<file path="src/rtl/mha_mul_pkg.sv">
// rtl/mha_mul_pkg.sv - shared state, mode-bit and Q-range definitions for the MHA multipliers
package mha_mul_pkg;

  typedef enum logic [1:0] {
    IDLE = 2'd0,
    CALC = 2'd1,
    FIX  = 2'd2,
    DONE = 2'd3
  } mul_state_e;

  localparam int MODE_RND = 0;
  localparam int MODE_SAT = 1;

  function automatic longint q_max(input int dw);
    return (longint'(1) <<< (dw - 1)) - 1;
  endfunction

  function automatic longint q_min(input int dw);
    return -(longint'(1) <<< (dw - 1));
  endfunction

endpackage

</file>
<file path="src/rtl/mul_qfmt_round_sat.sv">
// rtl/mul_qfmt_round_sat.sv - full-precision product to D_W-bit Q result with round/saturate
module mul_qfmt_round_sat
  import mha_mul_pkg::*;
#(
  parameter int D_W    = 16,
  parameter int FRAC_W = 13
) (
  input  logic [2*D_W-1:0] acc,
  input  logic [1:0]       mode,
  output logic [D_W-1:0]   q,
  output logic             ovf
);

  // One guard bit above the product so the rounding add can never wrap.
  localparam int XW = 2 * D_W + 1;
  localparam logic signed [XW-1:0] R_MAX = XW'(q_max(D_W));
  localparam logic signed [XW-1:0] R_MIN = XW'(q_min(D_W));
  localparam logic signed [XW-1:0] HALF  =
    (FRAC_W > 0) ? (XW'(1) <<< ((FRAC_W > 0) ? FRAC_W - 1 : 0)) : '0;

  logic signed [XW-1:0] t;
  logic signed [XW-1:0] r;
  logic                 fits;

  always_comb begin
    t = XW'($signed(acc));
    if (mode[MODE_RND]) begin
      t = t + HALF;
    end
    r    = t >>> FRAC_W;
    fits = (r <= R_MAX) && (r >= R_MIN);
    ovf  = !fits;
    if (!fits && mode[MODE_SAT]) begin
      q = r[XW-1] ? R_MIN[D_W-1:0] : R_MAX[D_W-1:0];
    end else begin
      q = r[D_W-1:0];
    end
  end

endmodule

</file>
<file path="src/rtl/mul_seq_qfmt.sv">
// rtl/mul_seq_qfmt.sv - sequential signed shift-add Q-format multiplier with valid/ready output
module mul_seq_qfmt
  import mha_mul_pkg::*;
#(
  parameter int D_W    = 16,
  parameter int FRAC_W = 13
) (
  input  logic             I_CLK,
  input  logic             I_RST,
  input  logic             I_VLD,
  output logic             O_RDY,
  input  logic [D_W-1:0]   I_M1,
  input  logic [D_W-1:0]   I_M2,
  input  logic [1:0]       I_MODE,
  output logic             O_VLD,
  input  logic             I_RDY,
  output logic             O_BUSY,
  output logic [D_W-1:0]   O_PRODUCT,
  output logic [2*D_W-1:0] O_FULL,
  output logic             O_OVF
);

  localparam int PW = 2 * D_W;
  localparam int CW = $clog2(D_W);
  localparam logic [CW-1:0] LAST_STEP = CW'(D_W - 2);

  mul_state_e    state;
  mul_state_e    state_nxt;
  logic [PW-1:0] m1_ext;
  logic [PW-1:0] acc;
  logic [PW-1:0] acc_fix;
  logic [PW-1:0] full_q;
  logic [D_W-1:0] m2_q;
  logic [D_W-1:0] prod_q;
  logic [D_W-1:0] q_res;
  logic [1:0]    mode_q;
  logic [CW-1:0] cnt;
  logic          ovf_q;
  logic          q_ovf;
  logic          accept;

  assign accept = I_VLD && O_RDY;

  always_ff @(posedge I_CLK) begin
    if (I_RST) begin
      state <= IDLE;
    end else begin
      state <= state_nxt;
    end
  end

  always_comb begin
    state_nxt = state;
    case (state)
      IDLE:    if (accept) state_nxt = CALC;
      CALC:    if (cnt == LAST_STEP) state_nxt = FIX;
      FIX:     state_nxt = DONE;
      DONE:    if (I_RDY) state_nxt = I_VLD ? CALC : IDLE;
      default: state_nxt = IDLE;
    endcase
  end

  always_comb begin
    O_RDY = 1'b0;
    case (state)
      IDLE:    O_RDY = 1'b1;
      DONE:    O_RDY = I_RDY;
      default: O_RDY = 1'b0;
    endcase
    O_VLD  = (state == DONE);
    O_BUSY = (state != IDLE);
  end

  // The multiplier MSB carries negative weight, so the last partial product is subtracted.
  assign acc_fix = m2_q[D_W-1] ? (acc - (m1_ext << (D_W - 1))) : acc;

  mul_qfmt_round_sat #(
    .D_W   (D_W),
    .FRAC_W(FRAC_W)
  ) u_round_sat (
    .acc (acc_fix),
    .mode(mode_q),
    .q   (q_res),
    .ovf (q_ovf)
  );

  always_ff @(posedge I_CLK) begin
    if (I_RST) begin
      m1_ext <= '0;
      m2_q   <= '0;
      mode_q <= '0;
      acc    <= '0;
      cnt    <= '0;
      full_q <= '0;
      prod_q <= '0;
      ovf_q  <= 1'b0;
    end else if (accept) begin
      m1_ext <= PW'($signed(I_M1));
      m2_q   <= I_M2;
      mode_q <= I_MODE;
      acc    <= '0;
      cnt    <= '0;
    end else if (state == CALC) begin
      if (m2_q[cnt]) begin
        acc <= acc + (m1_ext << cnt);
      end
      cnt <= cnt + CW'(1);
    end else if (state == FIX) begin
      full_q <= acc_fix;
      prod_q <= q_res;
      ovf_q  <= q_ovf;
    end
  end

  assign O_PRODUCT = prod_q;
  assign O_FULL    = full_q;
  assign O_OVF     = ovf_q;

endmodule

</file>
<file path="config.mk">
export PLATFORM = ihp-sg13g2
export DESIGN_NAME = mul_seq_qfmt
export DESIGN_NICKNAME = d
export VERILOG_FILES = /design/src/rtl/mha_mul_pkg.sv /design/src/rtl/mul_qfmt_round_sat.sv /design/src/rtl/mul_seq_qfmt.sv
export SDC_FILE = /design/constraint.sdc
export NUM_CORES = 1
export LEC_CHECK = 0
export BUFFER_PORTS_ARGS = -buffer_cell sg13g2_buf_2
export CAP_MARGIN = 25
export CORE_ASPECT_RATIO = 2
export CORE_MARGIN = 30
export CORE_UTILIZATION = 30
export CTS_BUF_LIST = sg13g2_buf_16
export DETAILED_ROUTE_END_ITERATION = 10
export GPL_TIMING_DRIVEN = 0
export PLACE_DENSITY_LB_ADDON = 0.08
export SLEW_MARGIN = 20
export SYNTH_ARGS = -nofsm -noshare
export SYNTH_HDL_FRONTEND = slang
export SYNTH_SLANG_ARGS = --single-unit
</file>
<file path="constraint.sdc">
create_clock -name I_CLK -period 3 [get_ports I_CLK]
set_input_delay 0.6 -clock I_CLK [delete_from_list [all_inputs] [get_ports I_CLK]]
set_output_delay 0.6 -clock I_CLK [all_outputs]
set_load 0.02 [all_outputs]
</file>
<file path="ihp-sg13g2_excerpts/config.mk">
# From ihp-sg13g2/config.mk (excerpt)
# A value set with ?= is a default, which the design's own settings replace.
export DONT_USE_CELLS += \
sg13g2_lgcp_1 \
sg13g2_sighold \
sg13g2_slgcp_1 \
sg13g2_dfrbp_2
export CORE_MARGIN ?= 17.5
export PLACE_DENSITY ?= 0.65
export MIN_ROUTING_LAYER    ?= Metal2
export MAX_ROUTING_LAYER    ?= Metal5
</file>
<file path="ihp-sg13g2_excerpts/tech.lef">
# From ihp-sg13g2/lef/sg13g2_tech.lef (excerpt)
LAYER Metal2
  TYPE ROUTING ;
  DIRECTION VERTICAL ;
  PITCH 0.48 ;
  WIDTH 0.20 ;
END Metal2
LAYER Metal3
  TYPE ROUTING ;
  DIRECTION HORIZONTAL ;
  PITCH 0.42 ;
  WIDTH 0.20 ;
END Metal3
LAYER Metal4
  TYPE ROUTING ;
  DIRECTION VERTICAL ;
  PITCH 0.48 ;
  WIDTH 0.20 ;
END Metal4
LAYER Metal5
  TYPE ROUTING ;
  DIRECTION HORIZONTAL ;
  PITCH 0.42 ;
  WIDTH 0.20 ;
END Metal5
# From ihp-sg13g2/lef/sg13g2_stdcell.lef (excerpt)
SITE CoreSite
  CLASS CORE ;
  SIZE 0.48 BY 3.78 ;
END CoreSite
</file>
<file path="ihp-sg13g2_excerpts/setRC.tcl">
# From ihp-sg13g2/setRC.tcl (excerpt)
# kohm/um and pF/um, for estimates until the routed wires are extracted.
set_layer_rc -layer Metal2 -resistance 2.53519E-03 -capacitance 1.69121E-04
set_layer_rc -layer Metal3 -resistance 1.54329E-03 -capacitance 1.82832E-04
set_layer_rc -layer Metal4 -resistance 6.31424E-04 -capacitance 1.66454E-04
set_layer_rc -layer Metal5 -resistance 6.84051E-04 -capacitance 8.57431E-05
set_wire_rc -signal -resistance 2.07259E-03 -capacitance 1.73072E-04
set_wire_rc -clock -resistance 2.48603E-03 -capacitance 1.44812E-04
</file>
<file path="ihp-sg13g2_excerpts/cells.lib">
/* An excerpt, not the whole library; the values are those that the flow read. It holds, for a
   selection of cell families, the type with the most instances after synthesis of the first run. It
   also covers part of the worst setup path after layout of the first run. Delay tables are given
   for some arcs of that path, cut to the rows and columns near its slews and loads. Everything else
   is left out. */
/* ihp-sg13g2/lib/sg13g2_stdcell_typ_1p20V_25C.lib */
library (sg13g2_stdcell_typ_1p20V_25C) {
  delay_model : table_lookup;
  capacitive_load_unit (1,pf);
  leakage_power_unit : "1pW";
  time_unit : "1ns";
  voltage_unit : "1V";
  input_threshold_pct_fall : 50;
  input_threshold_pct_rise : 50;
  nom_temperature : 25;
  nom_voltage : 1.2;
  output_threshold_pct_fall : 50;
  output_threshold_pct_rise : 50;
  slew_lower_threshold_pct_fall : 20;
  slew_lower_threshold_pct_rise : 20;
  slew_upper_threshold_pct_fall : 80;
  slew_upper_threshold_pct_rise : 80;
  operating_conditions (sg13g2_stdcell_typ_1p20V_25C) {
    process : 1;
    temperature : 25;
    voltage : 1.2;
  }
  lu_table_template (TIMING_DELAY_7x7ds1) {
    variable_1 : input_net_transition;
    variable_2 : total_output_net_capacitance;
  }
  cell (sg13g2_a21oi_1) {
    area : 9.072;
    cell_leakage_power : 114.477;
    pin (Y) {
      direction : "output";
      function : "!((A1*A2)+B1)";
      timing () {
        related_pin : "A2";
        timing_sense : negative_unate;
        timing_type : combinational;
        cell_rise (TIMING_DELAY_7x7ds1) {
          index_1 ("0.0186, 0.0966, 0.174");
          index_2 ("0.001, 0.0234");
          values ( \
            "0.0549455, 0.186451", \
            "0.0831245, 0.219637", \
            "0.100136, 0.247476" \
          );
        }
      }
    }
    pin (A1) {
      direction : "input";
      capacitance : 0.00301392;
      rise_capacitance : 0.00298592;
      fall_capacitance : 0.00304192;
    }
    pin (A2) {
      direction : "input";
      capacitance : 0.00304949;
      rise_capacitance : 0.00309582;
      fall_capacitance : 0.00300316;
    }
    pin (B1) {
      direction : "input";
      capacitance : 0.00287829;
      rise_capacitance : 0.0029488;
      fall_capacitance : 0.00280779;
    }
  }
  cell (sg13g2_buf_1) {
    area : 7.2576;
    cell_leakage_power : 110.317;
    pin (X) {
      direction : "output";
      function : "A";
    }
    pin (A) {
      direction : "input";
      capacitance : 0.00226339;
      rise_capacitance : 0.00229273;
      fall_capacitance : 0.00223405;
    }
  }
  cell (sg13g2_dfrbpq_1) {
    area : 48.9888;
    cell_leakage_power : 510.516;
    pin (Q) {
      direction : "output";
      function : "IQ";
      timing () {
        related_pin : "CLK";
        timing_sense : non_unate;
        timing_type : rising_edge;
        cell_rise (TIMING_DELAY_7x7ds1) {
          index_1 ("0.0186, 0.0966");
          index_2 ("0.001, 0.0234");
          values ( \
            "0.156312, 0.221556", \
            "0.193883, 0.259702" \
          );
        }
      }
    }
    pin (CLK) {
      direction : "input";
      capacitance : 0.00276968;
      rise_capacitance : 0.00296935;
      fall_capacitance : 0.00253673;
    }
    pin (D) {
      direction : "input";
      capacitance : 0.00141962;
      rise_capacitance : 0.00140953;
      fall_capacitance : 0.00142972;
    }
    pin (RESET_B) {
      direction : "input";
      capacitance : 0.00508666;
      rise_capacitance : 0.00509659;
      fall_capacitance : 0.00507838;
    }
    ff (IQ,IQN) {
      clear : "RESET_B'";
      clocked_on : "CLK";
      next_state : "D";
    }
  }
  cell (sg13g2_mux4_1) {
    area : 38.1024;
    pin (X) {
      direction : "output";
      function : "(A0*(!S0*!S1))+(A1*(S0*!S1))+(A2*(!S0*S1))+(A3*(S0*S1))";
      timing () {
        related_pin : "A2";
        timing_sense : positive_unate;
        timing_type : combinational;
        cell_rise (TIMING_DELAY_7x7ds1) {
          index_1 ("0.0966, 0.174, 0.3294");
          index_2 ("0.001, 0.0234");
          values ( \
            "0.176387, 0.257096", \
            "0.204682, 0.286403", \
            "0.24978, 0.334543" \
          );
        }
      }
    }
    pin (A0) {
      direction : "input";
      capacitance : 0.0027824;
      rise_capacitance : 0.00282588;
      fall_capacitance : 0.00273892;
    }
    pin (A1) {
      direction : "input";
      capacitance : 0.00275974;
      rise_capacitance : 0.00280055;
      fall_capacitance : 0.00271894;
    }
    pin (A2) {
      direction : "input";
      capacitance : 0.00278105;
      rise_capacitance : 0.0028228;
      fall_capacitance : 0.0027393;
    }
    pin (A3) {
      direction : "input";
      capacitance : 0.00284281;
      rise_capacitance : 0.00288339;
      fall_capacitance : 0.00280222;
    }
    pin (S0) {
      direction : "input";
      capacitance : 0.00824878;
      rise_capacitance : 0.00983066;
      fall_capacitance : 0.0066669;
    }
    pin (S1) {
      direction : "input";
      capacitance : 0.00501805;
      rise_capacitance : 0.0050733;
      fall_capacitance : 0.0049628;
    }
  }
  cell (sg13g2_nand2_1) {
    area : 7.2576;
    cell_leakage_power : 81.2456;
    pin (Y) {
      direction : "output";
      function : "!(A*B)";
    }
    pin (A) {
      direction : "input";
      capacitance : 0.00288593;
      rise_capacitance : 0.00292764;
      fall_capacitance : 0.00284422;
    }
    pin (B) {
      direction : "input";
      capacitance : 0.00297812;
      rise_capacitance : 0.00309603;
      fall_capacitance : 0.0028602;
    }
  }
  cell (sg13g2_nand3b_1) {
    area : 12.7008;
    pin (Y) {
      direction : "output";
      function : "!(!A_N*B*C)";
      timing () {
        related_pin : "A_N";
        timing_sense : positive_unate;
        timing_type : combinational;
        cell_rise (TIMING_DELAY_7x7ds1) {
          index_1 ("0.0186, 0.0966");
          index_2 ("0.001, 0.0234");
          values ( \
            "0.0549079, 0.1195", \
            "0.088347, 0.153572" \
          );
        }
      }
    }
    pin (A_N) {
      direction : "input";
      capacitance : 0.00222256;
      rise_capacitance : 0.00225252;
      fall_capacitance : 0.00219259;
    }
    pin (B) {
      direction : "input";
      capacitance : 0.00297309;
      rise_capacitance : 0.00307879;
      fall_capacitance : 0.00286738;
    }
    pin (C) {
      direction : "input";
      capacitance : 0.00298984;
      rise_capacitance : 0.00311115;
      fall_capacitance : 0.00286853;
    }
  }
  cell (sg13g2_nor2_1) {
    area : 7.2576;
    cell_leakage_power : 82.9235;
    pin (Y) {
      direction : "output";
      function : "!(A+B)";
    }
    pin (A) {
      direction : "input";
      capacitance : 0.00304068;
      rise_capacitance : 0.00301218;
      fall_capacitance : 0.00306918;
    }
    pin (B) {
      direction : "input";
      capacitance : 0.00291906;
      rise_capacitance : 0.00299277;
      fall_capacitance : 0.00284534;
    }
  }
  cell (sg13g2_nor3_2) {
    area : 16.3296;
    pin (Y) {
      direction : "output";
      function : "!(A+B+C)";
      timing () {
        related_pin : "B";
        timing_sense : negative_unate;
        timing_type : combinational;
        cell_rise (TIMING_DELAY_7x7ds1) {
          index_1 ("0.0186, 0.0966");
          index_2 ("0.001, 0.0468");
          values ( \
            "0.0646975, 0.269395", \
            "0.0892436, 0.298488" \
          );
        }
      }
    }
    pin (A) {
      direction : "input";
      capacitance : 0.00575969;
      rise_capacitance : 0.00569391;
      fall_capacitance : 0.00582547;
    }
    pin (B) {
      direction : "input";
      capacitance : 0.0057518;
      rise_capacitance : 0.00575015;
      fall_capacitance : 0.00575344;
    }
    pin (C) {
      direction : "input";
      capacitance : 0.00557185;
      rise_capacitance : 0.00574315;
      fall_capacitance : 0.00540054;
    }
  }
  cell (sg13g2_or3_1) {
    area : 12.7008;
    pin (X) {
      direction : "output";
      function : "(A+B+C)";
      timing () {
        related_pin : "C";
        timing_sense : positive_unate;
        timing_type : combinational;
        cell_fall (TIMING_DELAY_7x7ds1) {
          index_1 ("0.0186, 0.0966, 0.174, 0.3294");
          index_2 ("0.001, 0.0234");
          values ( \
            "0.11264, 0.18736", \
            "0.141305, 0.216676", \
            "0.164365, 0.241043", \
            "0.199386, 0.278259" \
          );
        }
      }
    }
    pin (A) {
      direction : "input";
      capacitance : 0.00259423;
      rise_capacitance : 0.00260481;
      fall_capacitance : 0.00258366;
    }
    pin (B) {
      direction : "input";
      capacitance : 0.00252763;
      rise_capacitance : 0.00256438;
      fall_capacitance : 0.00249088;
    }
    pin (C) {
      direction : "input";
      capacitance : 0.00240308;
      rise_capacitance : 0.00249939;
      fall_capacitance : 0.00230678;
    }
  }
}
</file>
# ---- Cells and area after synthesis of the first run, for the excerpt's cell types
# lib_cell n area_um2
set synth_cell_usage {}
lappend synth_cell_usage {nand2_1 190 1378.9}
lappend synth_cell_usage {dfrbpq_1 121 5927.6}
lappend synth_cell_usage {nor2_1 118 856.4}
lappend synth_cell_usage {a21oi_1 95 861.8}
lappend synth_cell_usage {buf_1 79 573.4}
lappend synth_cell_usage {mux4_1 23 876.4}
lappend synth_cell_usage {nand3b_1 16 203.2}
lappend synth_cell_usage {or3_1 7 88.9}
lappend synth_cell_usage {nor3_2 4 65.3}
lappend synth_cell_usage {{other types (33)} 576 6533.3}
lappend synth_cell_usage {{all cells} 1229 17365.3}

# ---- Slew, load and delay along the final worst setup path of the first run
# With extracted wires. A load is pins plus wire; the timer also models wire resistance, so a delay can differ from the table's value at that load.
dict set report layout_path_start {
  path_type {flip-flop to flip-flop}
  launch_clk_at_ns 0.2799
}
# lib_cell arc edge_in_out wire_delay_in_ns in_slew_ns fanout load_cap_pF cell_delay_ns
set layout_path_arcs {}
lappend layout_path_arcs {dfrbpq_1 CLK->Q rise->rise 0.0000 0.0204 1 0.0028 0.1624}
lappend layout_path_arcs {buf_1 A->X rise->rise 0.0000 0.0236 5 0.0235 0.1175}
lappend layout_path_arcs {buf_1 A->X rise->rise 0.0002 0.1018 3 0.0382 0.1912}
lappend layout_path_arcs {buf_2 A->X rise->rise 0.0002 0.1611 8 0.0703 0.2176}
lappend layout_path_arcs {mux4_1 A2->X rise->rise 0.0002 0.1495 1 0.0038 0.2058}
lappend layout_path_arcs {inv_1 A->Y rise->fall 0.0000 0.0392 2 0.0089 0.0459}
lappend layout_path_arcs {mux4_1 A1->X fall->fall 0.0001 0.0362 6 0.0399 0.2886}
lappend layout_path_arcs {nand2b_1 A_N->Y fall->fall 0.0018 0.1443 2 0.0086 0.1402}
lappend layout_path_arcs {o21ai_1 A1->Y fall->rise 0.0000 0.0664 1 0.0055 0.1164}
lappend layout_path_arcs {nand4_1 D->Y rise->fall 0.0001 0.0911 1 0.0058 0.1454}
lappend layout_path_arcs {nand4_1 B->Y fall->rise 0.0001 0.1063 1 0.0042 0.0735}
lappend layout_path_arcs {buf_2 A->X rise->rise 0.0000 0.0524 4 0.0160 0.0952}
lappend layout_path_arcs {nand3b_1 A_N->Y rise->rise 0.0002 0.0437 1 0.0042 0.0748}
lappend layout_path_arcs {o21ai_1 B1->Y rise->fall 0.0000 0.0737 3 0.0216 0.1445}
lappend layout_path_arcs {buf_1 A->X fall->fall 0.0004 0.1507 1 0.0064 0.1134}
lappend layout_path_arcs {nor3_2 B->Y fall->rise 0.0000 0.0332 5 0.0259 0.1807}
lappend layout_path_arcs {buf_1 A->X rise->rise 0.0004 0.1950 1 0.0053 0.1208}
lappend layout_path_arcs {nor2_1 B->Y rise->fall 0.0001 0.0374 2 0.0088 0.0471}
lappend layout_path_arcs {nor2_1 B->Y fall->rise 0.0001 0.0564 1 0.0057 0.0758}
lappend layout_path_arcs {xnor2_1 B->Y rise->fall 0.0000 0.0694 2 0.0079 0.0901}
lappend layout_path_arcs {or3_1 C->X fall->fall 0.0001 0.1119 1 0.0034 0.1542}
lappend layout_path_arcs {a21oi_1 A2->Y fall->rise 0.0000 0.0360 1 0.0024 0.0695}
dict set report layout_capture {
  arrival_time_ns 3.1544
  t_required_ns 3.1994
  path_slack_ns 0.0450
}

==> summary.md, run 1 <==
| Metric | Value |
|---|---|
| Area Growth Syn to Fin | 32.5% |
| Kind of cell adding the most delay to the critical path | buffers and inverters |
| Clk_skew | 54.0 ps |
| GRT Util Overall | 0.0792 |
| Crit path time final | 2960 ps |
| Clock network power share | 0.514 |
| Synth Warn # | 1 |
| Max VDD drop | 5.51 mV |
| CTS tree | built |
| Worst stage delay on the critical path | 290 ps |
| Final HPWL DP | 44300 um |
| Setup_tns | 0 ps |
| Wire per inst | 32.6 um |
| First-pass GRT wire length | 77000 um |
| Final setup viols | 0 |
| Vias | 10000 |
| Syn Area/Cell | 14.1 sq um |
| Port bufs | 88 |
| Overall die height | 400 um |
| Violations in the final reports | fanout limit |
| Crit-path slowest cell | mux4_1 |
| Sw Pwr | 1.27 mW |
| Seq pwr share | 0.368 |
| F_max | 338 MHz |
| Post-Syn Area | 0.0174 sq mm |
| FF+latch count, synth | 121 |
| Row cnt | 89 |
| Well-Tap Cells | 0 |
| Logic gate share of total power | 0.118 |
| CTS Hold Buffers Added | 0 |
| Area share of the largest cell type after synthesis | 0.341 |
| Max-fanout violation count | 1 |
| Vias per Instance | 6.02 |
| Root Buffer | buf_16 |
| Crit path capture type | flop |
| Switching Share | 0.204 |
| Num CTS Buffers | 49 |
| # clock sinks | 121 |
| WP data required | 3200 ps |
| Leakage | 2230 nW |
| Crit path top cell by count | buf_1 |
| Seq/Total Area, Yosys | 0.341 |
| Leading area contributor after synthesis | dfrbpq_1 |
| Synth top area cells | dfrbpq_1 (34%), nand2_1 (7.9%), xnor2_1 (5.9%) |
| Fin nets | 1700 |
| Initial Util | 0.305 |
| Final period utilization | 0.985 |
| DRT Pass-1 Iters | 4 |
| Crit-path cells | buf_1 > buf_1 > buf_2 > mux4_1 > inv_1 > mux4_1 > nand2b_1 > o21ai_1 > nand4_1 > nand4_1 > buf_2 > nand3b_1 > o21ai_1 > buf_1 > nor3_2 > buf_1 > nor2_1 > nor2_1 > xnor2_1 > or3_1 > a21oi_1 |
| Max cap viols | 0 |
| CP Data Arrival Time | 3150 ps |
| Clock latency on the worst-skew pair | 330 ps |
| Routing usage on Metal2 | 0.218 |
| Hold Fails Final Rpt | 0 |
| Multi-input logic area | 0.0102 sq mm |
| Max Slew Vio Count | 0 |
| WS Path Type | flop to flop |
| Ys flop type | dfrbpq_1 |
| Core ar. | 0.0570 sq mm |
| Tightest Pin Transition | 496 ps |
| Post-synth cell types | 42 |
| Remaining antenna violation count after routing | 0 |
| Io pins | 90 |
| Die W | 230 um |
| CTS H-tree lvls | 5 |
| GPL Wtd Cong | 0.495 |
| Register area | 0.00593 sq mm |
| Crit-path max FO | 8 |
| Relative slew slack | 0.802 |
| Largest net degree at the start of global routing | 17 |
| Worst hold path type | flop to flop |
| GR Metal4 Demand/Resource | 0.0160 |
| DRT Wirelength | 54300 um |
| GRT busiest layer | Metal2 |
| Share of layout cells above drive strength 1 | 0.164 |
| Pwr Density | 270 mW/mm^2 |
| CTS max path bufs | 3 |
| Drt first-iter violations | 631 |
| Worst setup SP type | flop |
| Congestion Overflow GR | 0 |
| GR Util Metal3 | 0.0967 |
| Die area | 0.0921 sq mm |
| Fillers | 3746 |
| Mapped Cells | 1229 |
| Most common cell after layout, fill and taps aside | buf_1 |
| DRC Markers | 0 |
| Int Pwr | 4.95 mW |
| CP Buf/Inv Count | 7 |
| Status | finished, violations left |
| Clock-pin slew on the worst setup and hold paths | 20 ps |
| Most frequent cells in the layout | buf_1 (206), nand2_1 (185), buf_2 (127) |
| Vias in the first global route | 9614 |
| Initial antenna violation count | 0 |
| Hold_ws | 293 ps |
kinds of logic (layout without fill, tap and decap cells):
family	Yosys count	after routing	synth area share
muxes	52	52	0.0810
and+or+nand+nor	566	566	0.280
other	1	122	0.000418
buffers and inverters	165	483	0.0822
AOI/OAI and AO/OA	235	235	0.141
DFF	121	121	0.341
xor gates and xnor gates	89	89	0.0744
Yosys cell counts (16+ instances only):
library cell	instances
a21o_1	30
a21oi_1	95
a221oi_1	30
and2_1	29
buf_1	79
buf_2	16
dfrbpq_1	121
inv_1	49
mux2_1	27
mux4_1	23
nand2_1	190
nand2b_1	33
nand3_1	41
nand3b_1	16
nor2_1	118
nor2b_1	23
nor3_1	38
o21ai_1	66
or2_1	20
xnor2_1	71
xor2_1	18
layout make-up:
class                           count  share of cell area
Tie cell                          121              0.0382
Antenna cell                        1            0.000237
Clock inverter                      7             0.00166
Timing Repair Buffer              265               0.105
Clock buffer                       49              0.0966
Inverter                           51              0.0125
Sequential cell                   121               0.258
Multi-Input combinational cell    942               0.442
Buffer                            111              0.0467
power groups by stage:
stage	Combinational [mW]	Clock, mW	Sequential, mW
2_1_floorplan	0.433	0	2.31
3_3_place_gp	0.637	0	2.30
3_5_place_dp	0.676	0	2.30
4_1_cts	0.711	3.22	2.29
5_1_grt	0.805	3.35	2.29
6_report	0.736	3.20	2.29
per-stage QoR:
| stage | setup slack (ps) | utilization | cells | area, sq um | total power, mW |
|---|---|---|---|---|---|
| floorplan | 329 | - | 1349 | 18200 | 2.74 |
| global route | -46.6 | 0.404 | 1667 | 23000 | 6.45 |
| global placement | -224 | 0.334 | 1437 | 19000 | 2.94 |
| CTS | 8.70 | 0.396 | 1627 | 22500 | 6.22 |
| finish | 44.9 | 0.404 | 1668 | 23000 | 6.22 |
| detailed placement | -983 | 0.343 | 1512 | 19600 | 2.98 |
worst reg2reg max path, stage by stage (launching register included):
cell      delay, ps
dfrbpq_1        160
buf_1           120
buf_1           190
buf_2           220
mux4_1          210
inv_1            50
mux4_1          290
nand2b_1        140
o21ai_1         120
nand4_1         150
nand4_1          70
buf_2           100
nand3b_1         80
o21ai_1         140
buf_1           110
nor3_2          180
buf_1           120
nor2_1           50
nor2_1           80
xnor2_1          90
or3_1           150
a21oi_1          70
what timing repair did:
item	in CTS	in global routing
setup buffers	60	45
resized for setup	57	44
endpoints found under the setup margin	48	30
pin swaps	37	43
endpoints found under the hold margin	0	0
sequential cells by signal, indices dropped and copies added (netlist names):
name       count
O_FULL        32
O_OVF          1
O_PRODUCT     16
acc           32
cnt            4
m1_ext        16
m2_q          16
mode_q         2
state          2
layer usage:
layer,share of wire,up-vias,routed length (um)
Metal1,-,5045,-
Metal2,0.57,4659,30900
Metal3,0.34,340,18600
Metal4,0.088,0,4790
Metal5,0,-,0
worst paths after layout:
| check | start | end | slack (ps) | depth (start not counted) |
|---|---|---|---|---|
| worst max-delay path | m1_ext[12] | acc[26] | 40 | 21 |
| worst max register to register | m1_ext[12] | acc[26] | 40 | 21 |
| worst min-delay path | O_FULL[13] | O_FULL[13] | 290 | 2 |
| worst min register to register | O_FULL[13] | O_FULL[13] | 290 | 2 |
Power figures use the tool's default switching activity.
==> inputs of run 2 (changes only) <==
CORE_UTILIZATION = 40   (was 30)
==> run 2 against run 1 <==
  * First-iteration DRC count up 16%
  * Worst setup slack worse by 89 ps
  * Non-clock buffer count down 4
  * Sequential share of layout area up 0.051 points
  * The flow finishes with violations (fanout limit, setup timing)
  * Critical path depth up 1
  * Largest power group unchanged
  * Critical endpoint is now O_PRODUCT[5]
  * Fmax down 2.9%
  * Highest routed layer is now Metal5
==> summary.md, run 2 (synthesis results as in run 1) <==
| Metric | Value |
|---|---|
| Initial Util | 0.406 |
| GRT Util Overall | 0.0907 |
| DRT Wirelength | 50200 um |
| Hold_ws | 292 ps |
| Remaining antenna violation count after routing | 0 |
| Row cnt | 77 |
| Vias per Instance | 6.12 |
| Clock-pin slew on the worst setup and hold paths | 20 ps |
| Die area | 0.0735 sq mm |
| Largest net degree at the start of global routing | 17 |
| Fin nets | 1696 |
| Vias in the first global route | 9511 |
| CP Data Arrival Time | 3190 ps |
| CTS H-tree lvls | 5 |
| Worst setup SP type | flop |
| Drt first-iter violations | 732 |
| Leakage | 1360 nW |
| Most frequent cells in the layout | buf_1 (200), nand2_1 (186), buf_2 (132) |
| Fillers | 2549 |
| Power Total | 6.17 mW |
| Crit-path max FO | 7 |
| Crit path time final | 3040 ps |
| Congestion Overflow GR | 0 |
| Relative slew slack | 0.818 |
| Wire per inst | 30.2 um |
| Place WS | -916 ps |
| Pwr Density | 269 mW/mm^2 |
| Area Growth Syn to Fin | 32.2% |
| Num CTS Buffers | 49 |
| Well-Tap Cells | 0 |
| Port bufs | 88 |
| Worst stage delay on the critical path | 240 ps |
| RSZ-0062 raised after global routing | true |
| CTS max path bufs | 3 |
| R2R Setup Slk | -40 ps |
| Hold Fails Final Rpt | 0 |
| Initial antenna violation count | 0 |
| Worst hold path type | flop to flop |
| Final period utilization | 1.01 |
| WS Path Type | flop to flop |
| Max cap viols | 0 |
| Max VDD drop | 3.97 mV |
| Reg2reg start | acc[15] |
| Crit-path slowest cell | dfrbpq_2 |
| Max Slew Vio Count | 0 |
| Die W | 207 um |
| Status | finished, violations left |
| WHS Endpoint | O_FULL[13] |
| Most common cell after layout, fill and taps aside | buf_1 |
| Clk_skew | 10.7 ps |
| Final HPWL DP | 40600 um |
| Root Buffer | buf_16 |
| Hold Startpoint | O_FULL[13] |
| Vias | 10200 |
| Share of layout cells above drive strength 1 | 0.161 |
| DRC Markers | 0 |
| Overall die height | 355 um |
| WP data required | 3150 ps |
| Io pins | 90 |
| Clock latency on the worst-skew pair | 300 ps |
| Post-route setup slack | -44.3 ps |
| DRT Pass-1 Iters | 4 |
| F_max | 328 MHz |
| Tightest Pin Transition | 455 ps |
| Final setup viols | 4 |
| First-pass GRT wire length | 72400 um |
| # clock sinks | 121 |
| Crit-path cells | nand2b_2 > buf_1 > a21oi_2 > a221oi_1 > buf_2 > o21ai_1 > buf_2 > and3_1 > o21ai_1 > xnor2_1 > nand4_1 > buf_1 > nor4_2 > a21o_2 > and3_1 > mux2_2 > or2_1 > buf_8 > buf_16 > buf_16 > nand3_1 > a221oi_1 |
| Crit path capture type | flop |
| R2R cell count | 22 |
| Hold Path Depth | 2 |
| Reg-to-Reg End | O_PRODUCT[5] |
| Core ar. | 0.0428 sq mm |
| Violations in the final reports | fanout limit, setup timing |
| CTS tree | built |
| GPL Wtd Cong | 0.502 |
| Antenna diodes | 0 |
| Max-fanout violation count | 1 |
| CTS Hold Buffers Added | 0 |
run 2: changes by cell type in the layout (fill, tap and decap cells not counted), moves of 2 or more:
cell and change:
buf_1 -6, buf_2 +5, buf_4 -2, buf_8 -2, dfrbpq_1 +2, dfrbpq_2 -2, nor2_1 +3, nor2_2 -3
nor2b_1 +2, nor2b_2 -2
run 2: timing repair:
action / 4_1_cts / 5_1_grt
pin swaps: 36 / 53
gates resized for setup: 38 / 44
setup endpoints to repair: 46 / 32
setup buffers: 67 / 41
hold endpoints to repair: 0 / 0
run 2: worst max-delay path by stage:
| stage | slack [ps] | to | cells after the start | start |
|---|---|---|---|---|
| after global routing | -180 | O_PRODUCT[5] | 22 | acc[16] |
| final | -40 | O_PRODUCT[5] | 22 | acc[15] |
| after global placement | -150 | acc[31] | 18 | cnt[2] |
| after detailed placement | -920 | acc[31] | 22 | cnt[2] |
| after CTS | -3 | O_PRODUCT[5] | 23 | m1_ext[1] |
| after floorplan | 330 | O_PRODUCT[9] | 19 | acc[15] |
run 2: layer usage:
layer   wire length (um)  vias to the layer above  GRT usage
Metal4              5060                        4     0.0135
Metal3             17500                      468      0.111
Metal5                52                        -          0
Metal1                 -                     5039          -
Metal2             27600                     4663      0.254
run 2: critical path: cells and delay by family, from the launching register on:
kind	cells	cell delay (ps)
muxes	1	110
and+or+nand+nor	7	870
DFF	1	240
AOI/OAI and AO/OA	6	850
xor gates and xnor gates	1	160
buffers and inverters	7	650
run 2: through the flow:
stage               TNS [ps]  instances  utilization  cell area [sq um]
global route           -1740       1663        0.537              23000
finish                 -96.5       1663        0.537              23000
CTS                    -3.39       1632        0.527              22500
floorplan                  0       1349            -              18200
detailed placement    -16670       1512        0.458              19600
global placement        -845       1437        0.445              19000
run 2: area by class of cell:
class | instances | area [sq um] | area share
buffer | 110 | 1080 | 0.0471
clock buffer | 49 | 2220 | 0.0968
clock inverter | 7 | 38.1 | 0.00166
inverter | 51 | 281 | 0.0123
multi-input combinational | 942 | 10100 | 0.442
sequential | 121 | 5930 | 0.258
tie | 121 | 878 | 0.0383
timing repair buffer | 262 | 2380 | 0.104
run 2: power breakdown:
| part | switching [mW] | internal (mW) | total (mW) |
|---|---|---|---|
| registers | 0.0191 | 2.27 | 2.29 |
| clock network | 0.793 | 2.37 | 3.16 |
| logic | 0.414 | 0.307 | 0.722 |
| total | 1.23 | 4.94 | 6.17 |
==> inputs of run 3 (changes only) <==
SKIP_LAST_GASP = 1   (was not set)
==> run 3 against run 2 <==
  * The run still ends with fanout limit, setup timing unresolved
  * Die area is the same
  * Routed wire length fell by 0.13%
  * Sequential cell count did not move
  * Worst setup slack improved by 43 ps
  * Sequential power is essentially flat
  * Critical path type unchanged
==> summary.md, run 3 (synthesis results as in run 1) <==
| Metric | Value |
|---|---|
| Status | finished, violations left |
| Violations in the final reports | fanout limit, setup timing |
| Relative slew slack | 0.816 |
| Crit path capture type | flop |
| Most frequent cells in the layout | buf_1 (201), nand2_1 (187), buf_2 (131) |
| Final period utilization | 1.00 |
| Congestion Overflow GR | 0 |
| Max Slew Vio Count | 0 |
| Final HPWL DP | 40600 um |
| Largest net degree at the start of global routing | 17 |
| Well-Tap Cells | 0 |
| Max-fanout violation count | 1 |
| Root Buffer | buf_16 |
| Antenna diodes | 0 |
| Drt first-iter violations | 713 |
| WP data required | 3160 ps |
| Leakage | 1360 nW |
| DRT Pass-1 Iters | 4 |
| Initial Util | 0.406 |
| Remaining antenna violation count after routing | 0 |
| R2R Setup Slk | -2 ps |
| Clk_skew | 12.4 ps |
| Io pins | 90 |
| Share of layout cells above drive strength 1 | 0.159 |
| Vias in the first global route | 9511 |
| CTS H-tree lvls | 5 |
| First-pass GRT wire length | 72400 um |
| RSZ-0062 raised after global routing | true |
| Crit path time final | 3000 ps |
| Area Growth Syn to Fin | 32.1% |
| Die area | 0.0735 sq mm |
| Row cnt | 77 |
| Crit-path max FO | 7 |
| Fillers | 2550 |
| Pwr Density | 269 mW/mm^2 |
| Post-route setup slack | -1.70 ps |
| Max VDD drop | 3.96 mV |
| Vias | 10100 |
| Multi-input logic area | 0.0101 sq mm |
| Port bufs | 88 |
| CTS max path bufs | 3 |
| Overall die height | 355 um |
| Num CTS Buffers | 49 |
| Hold_ws | 292 ps |
| Register area | 0.00593 sq mm |
| # clock sinks | 121 |
| Vias per Instance | 6.08 |
| Die W | 207 um |
| CTS tree | built |
| Clock latency on the worst-skew pair | 300 ps |
| CP Data Arrival Time | 3160 ps |
| Core Util, Final | 0.537 |
| Final setup viols | 1 |
| Max cap viols | 0 |
| Tightest Pin Transition | 462 ps |
| Most common cell after layout, fill and taps aside | buf_1 |
| F_max | 333 MHz |
| CTS Hold Buffers Added | 0 |
| DRT Wirelength | 50100 um |
| Worst setup SP type | flop |
| GPL Wtd Cong | 0.502 |
| Core ar. | 0.0428 sq mm |
| WS Path Type | flop to flop |
| GRT Util Overall | 0.0907 |
| Clock-pin slew on the worst setup and hold paths | 20 ps |
| Initial antenna violation count | 0 |
| DRC Markers | 0 |
| Fin nets | 1696 |
| Worst hold path type | flop to flop |
| Hold Fails Final Rpt | 0 |
| Wire per inst | 30.2 um |
==> run 3: worst max-delay path, cell delays in order, from the launching register on <==
cell      delay (ps)
dfrbpq_2         240
nand2b_2         130
buf_1             90
a21oi_2           80
a221oi_1         170
buf_2            130
o21ai_1           70
buf_2            110
and3_1            90
o21ai_1          180
xnor2_1          160
nand4_1          150
buf_1            110
nor4_2           160
a21o_2           170
and3_1           110
mux2_2           110
or2_1             90
buf_8             80
buf_2             70
buf_8             70
nand3b_1         150
a221oi_1         150
==> run 3: per-layer routing <==
metal	up-vias	wire (um)	track usage	share of wire
Metal2	4629	27600	0.254	0.55
Metal4	2	5000	0.0135	0.10
Metal3	442	17600	0.111	0.35
Metal5	-	1	0	0.000020
Metal1	5038	-	-	-
==> run 3: what timing repair did <==
item / in CTS / in global routing
pin swaps: 36 / 53
setup buffers: 67 / 41
gates resized for setup: 38 / 42
endpoints found under the setup margin: 46 / 32
==> run 3: final cells by class <==
class,instances,area share
Clock buffer,49,0.0969
Multi-Input combinational cell,942,0.442
Timing Repair Buffer,262,0.103
Clock inverter,7,0.00166
Inverter,51,0.0123
Tie cell,121,0.0383
Buffer,110,0.0471
Sequential cell,121,0.258
==> run 3: final timing paths <==
kind | from | cells past startpoint | end
hold / removal | O_FULL[13] | 2 | O_FULL[13]
hold reg to reg | O_FULL[13] | 2 | O_FULL[13]
setup reg to reg | acc[15] | 22 | O_PRODUCT[6]
setup / recovery | acc[15] | 22 | O_PRODUCT[6]
==> run 3: per-stage QoR <==
stage                     power, mW  TNS, ps  area [sq um]  setup slack [ps]  std cells
after floorplan                2.74        0         18200               329       1349
after global placement         2.92     -845         19000              -155       1437
after detailed placement       2.96   -16670         19600              -916       1512
after CTS                      6.17    -3.39         22500             -3.39       1632
after global routing           6.36    -1770         22900              -176       1663
final                          6.17    -1.70         22900             -1.70       1663
==> run 3: where the power goes <==
group	switching [mW]	internal (mW)	total, mW
logic	0.413	0.307	0.720
clock network	0.791	2.37	3.16
registers	0.0188	2.27	2.29
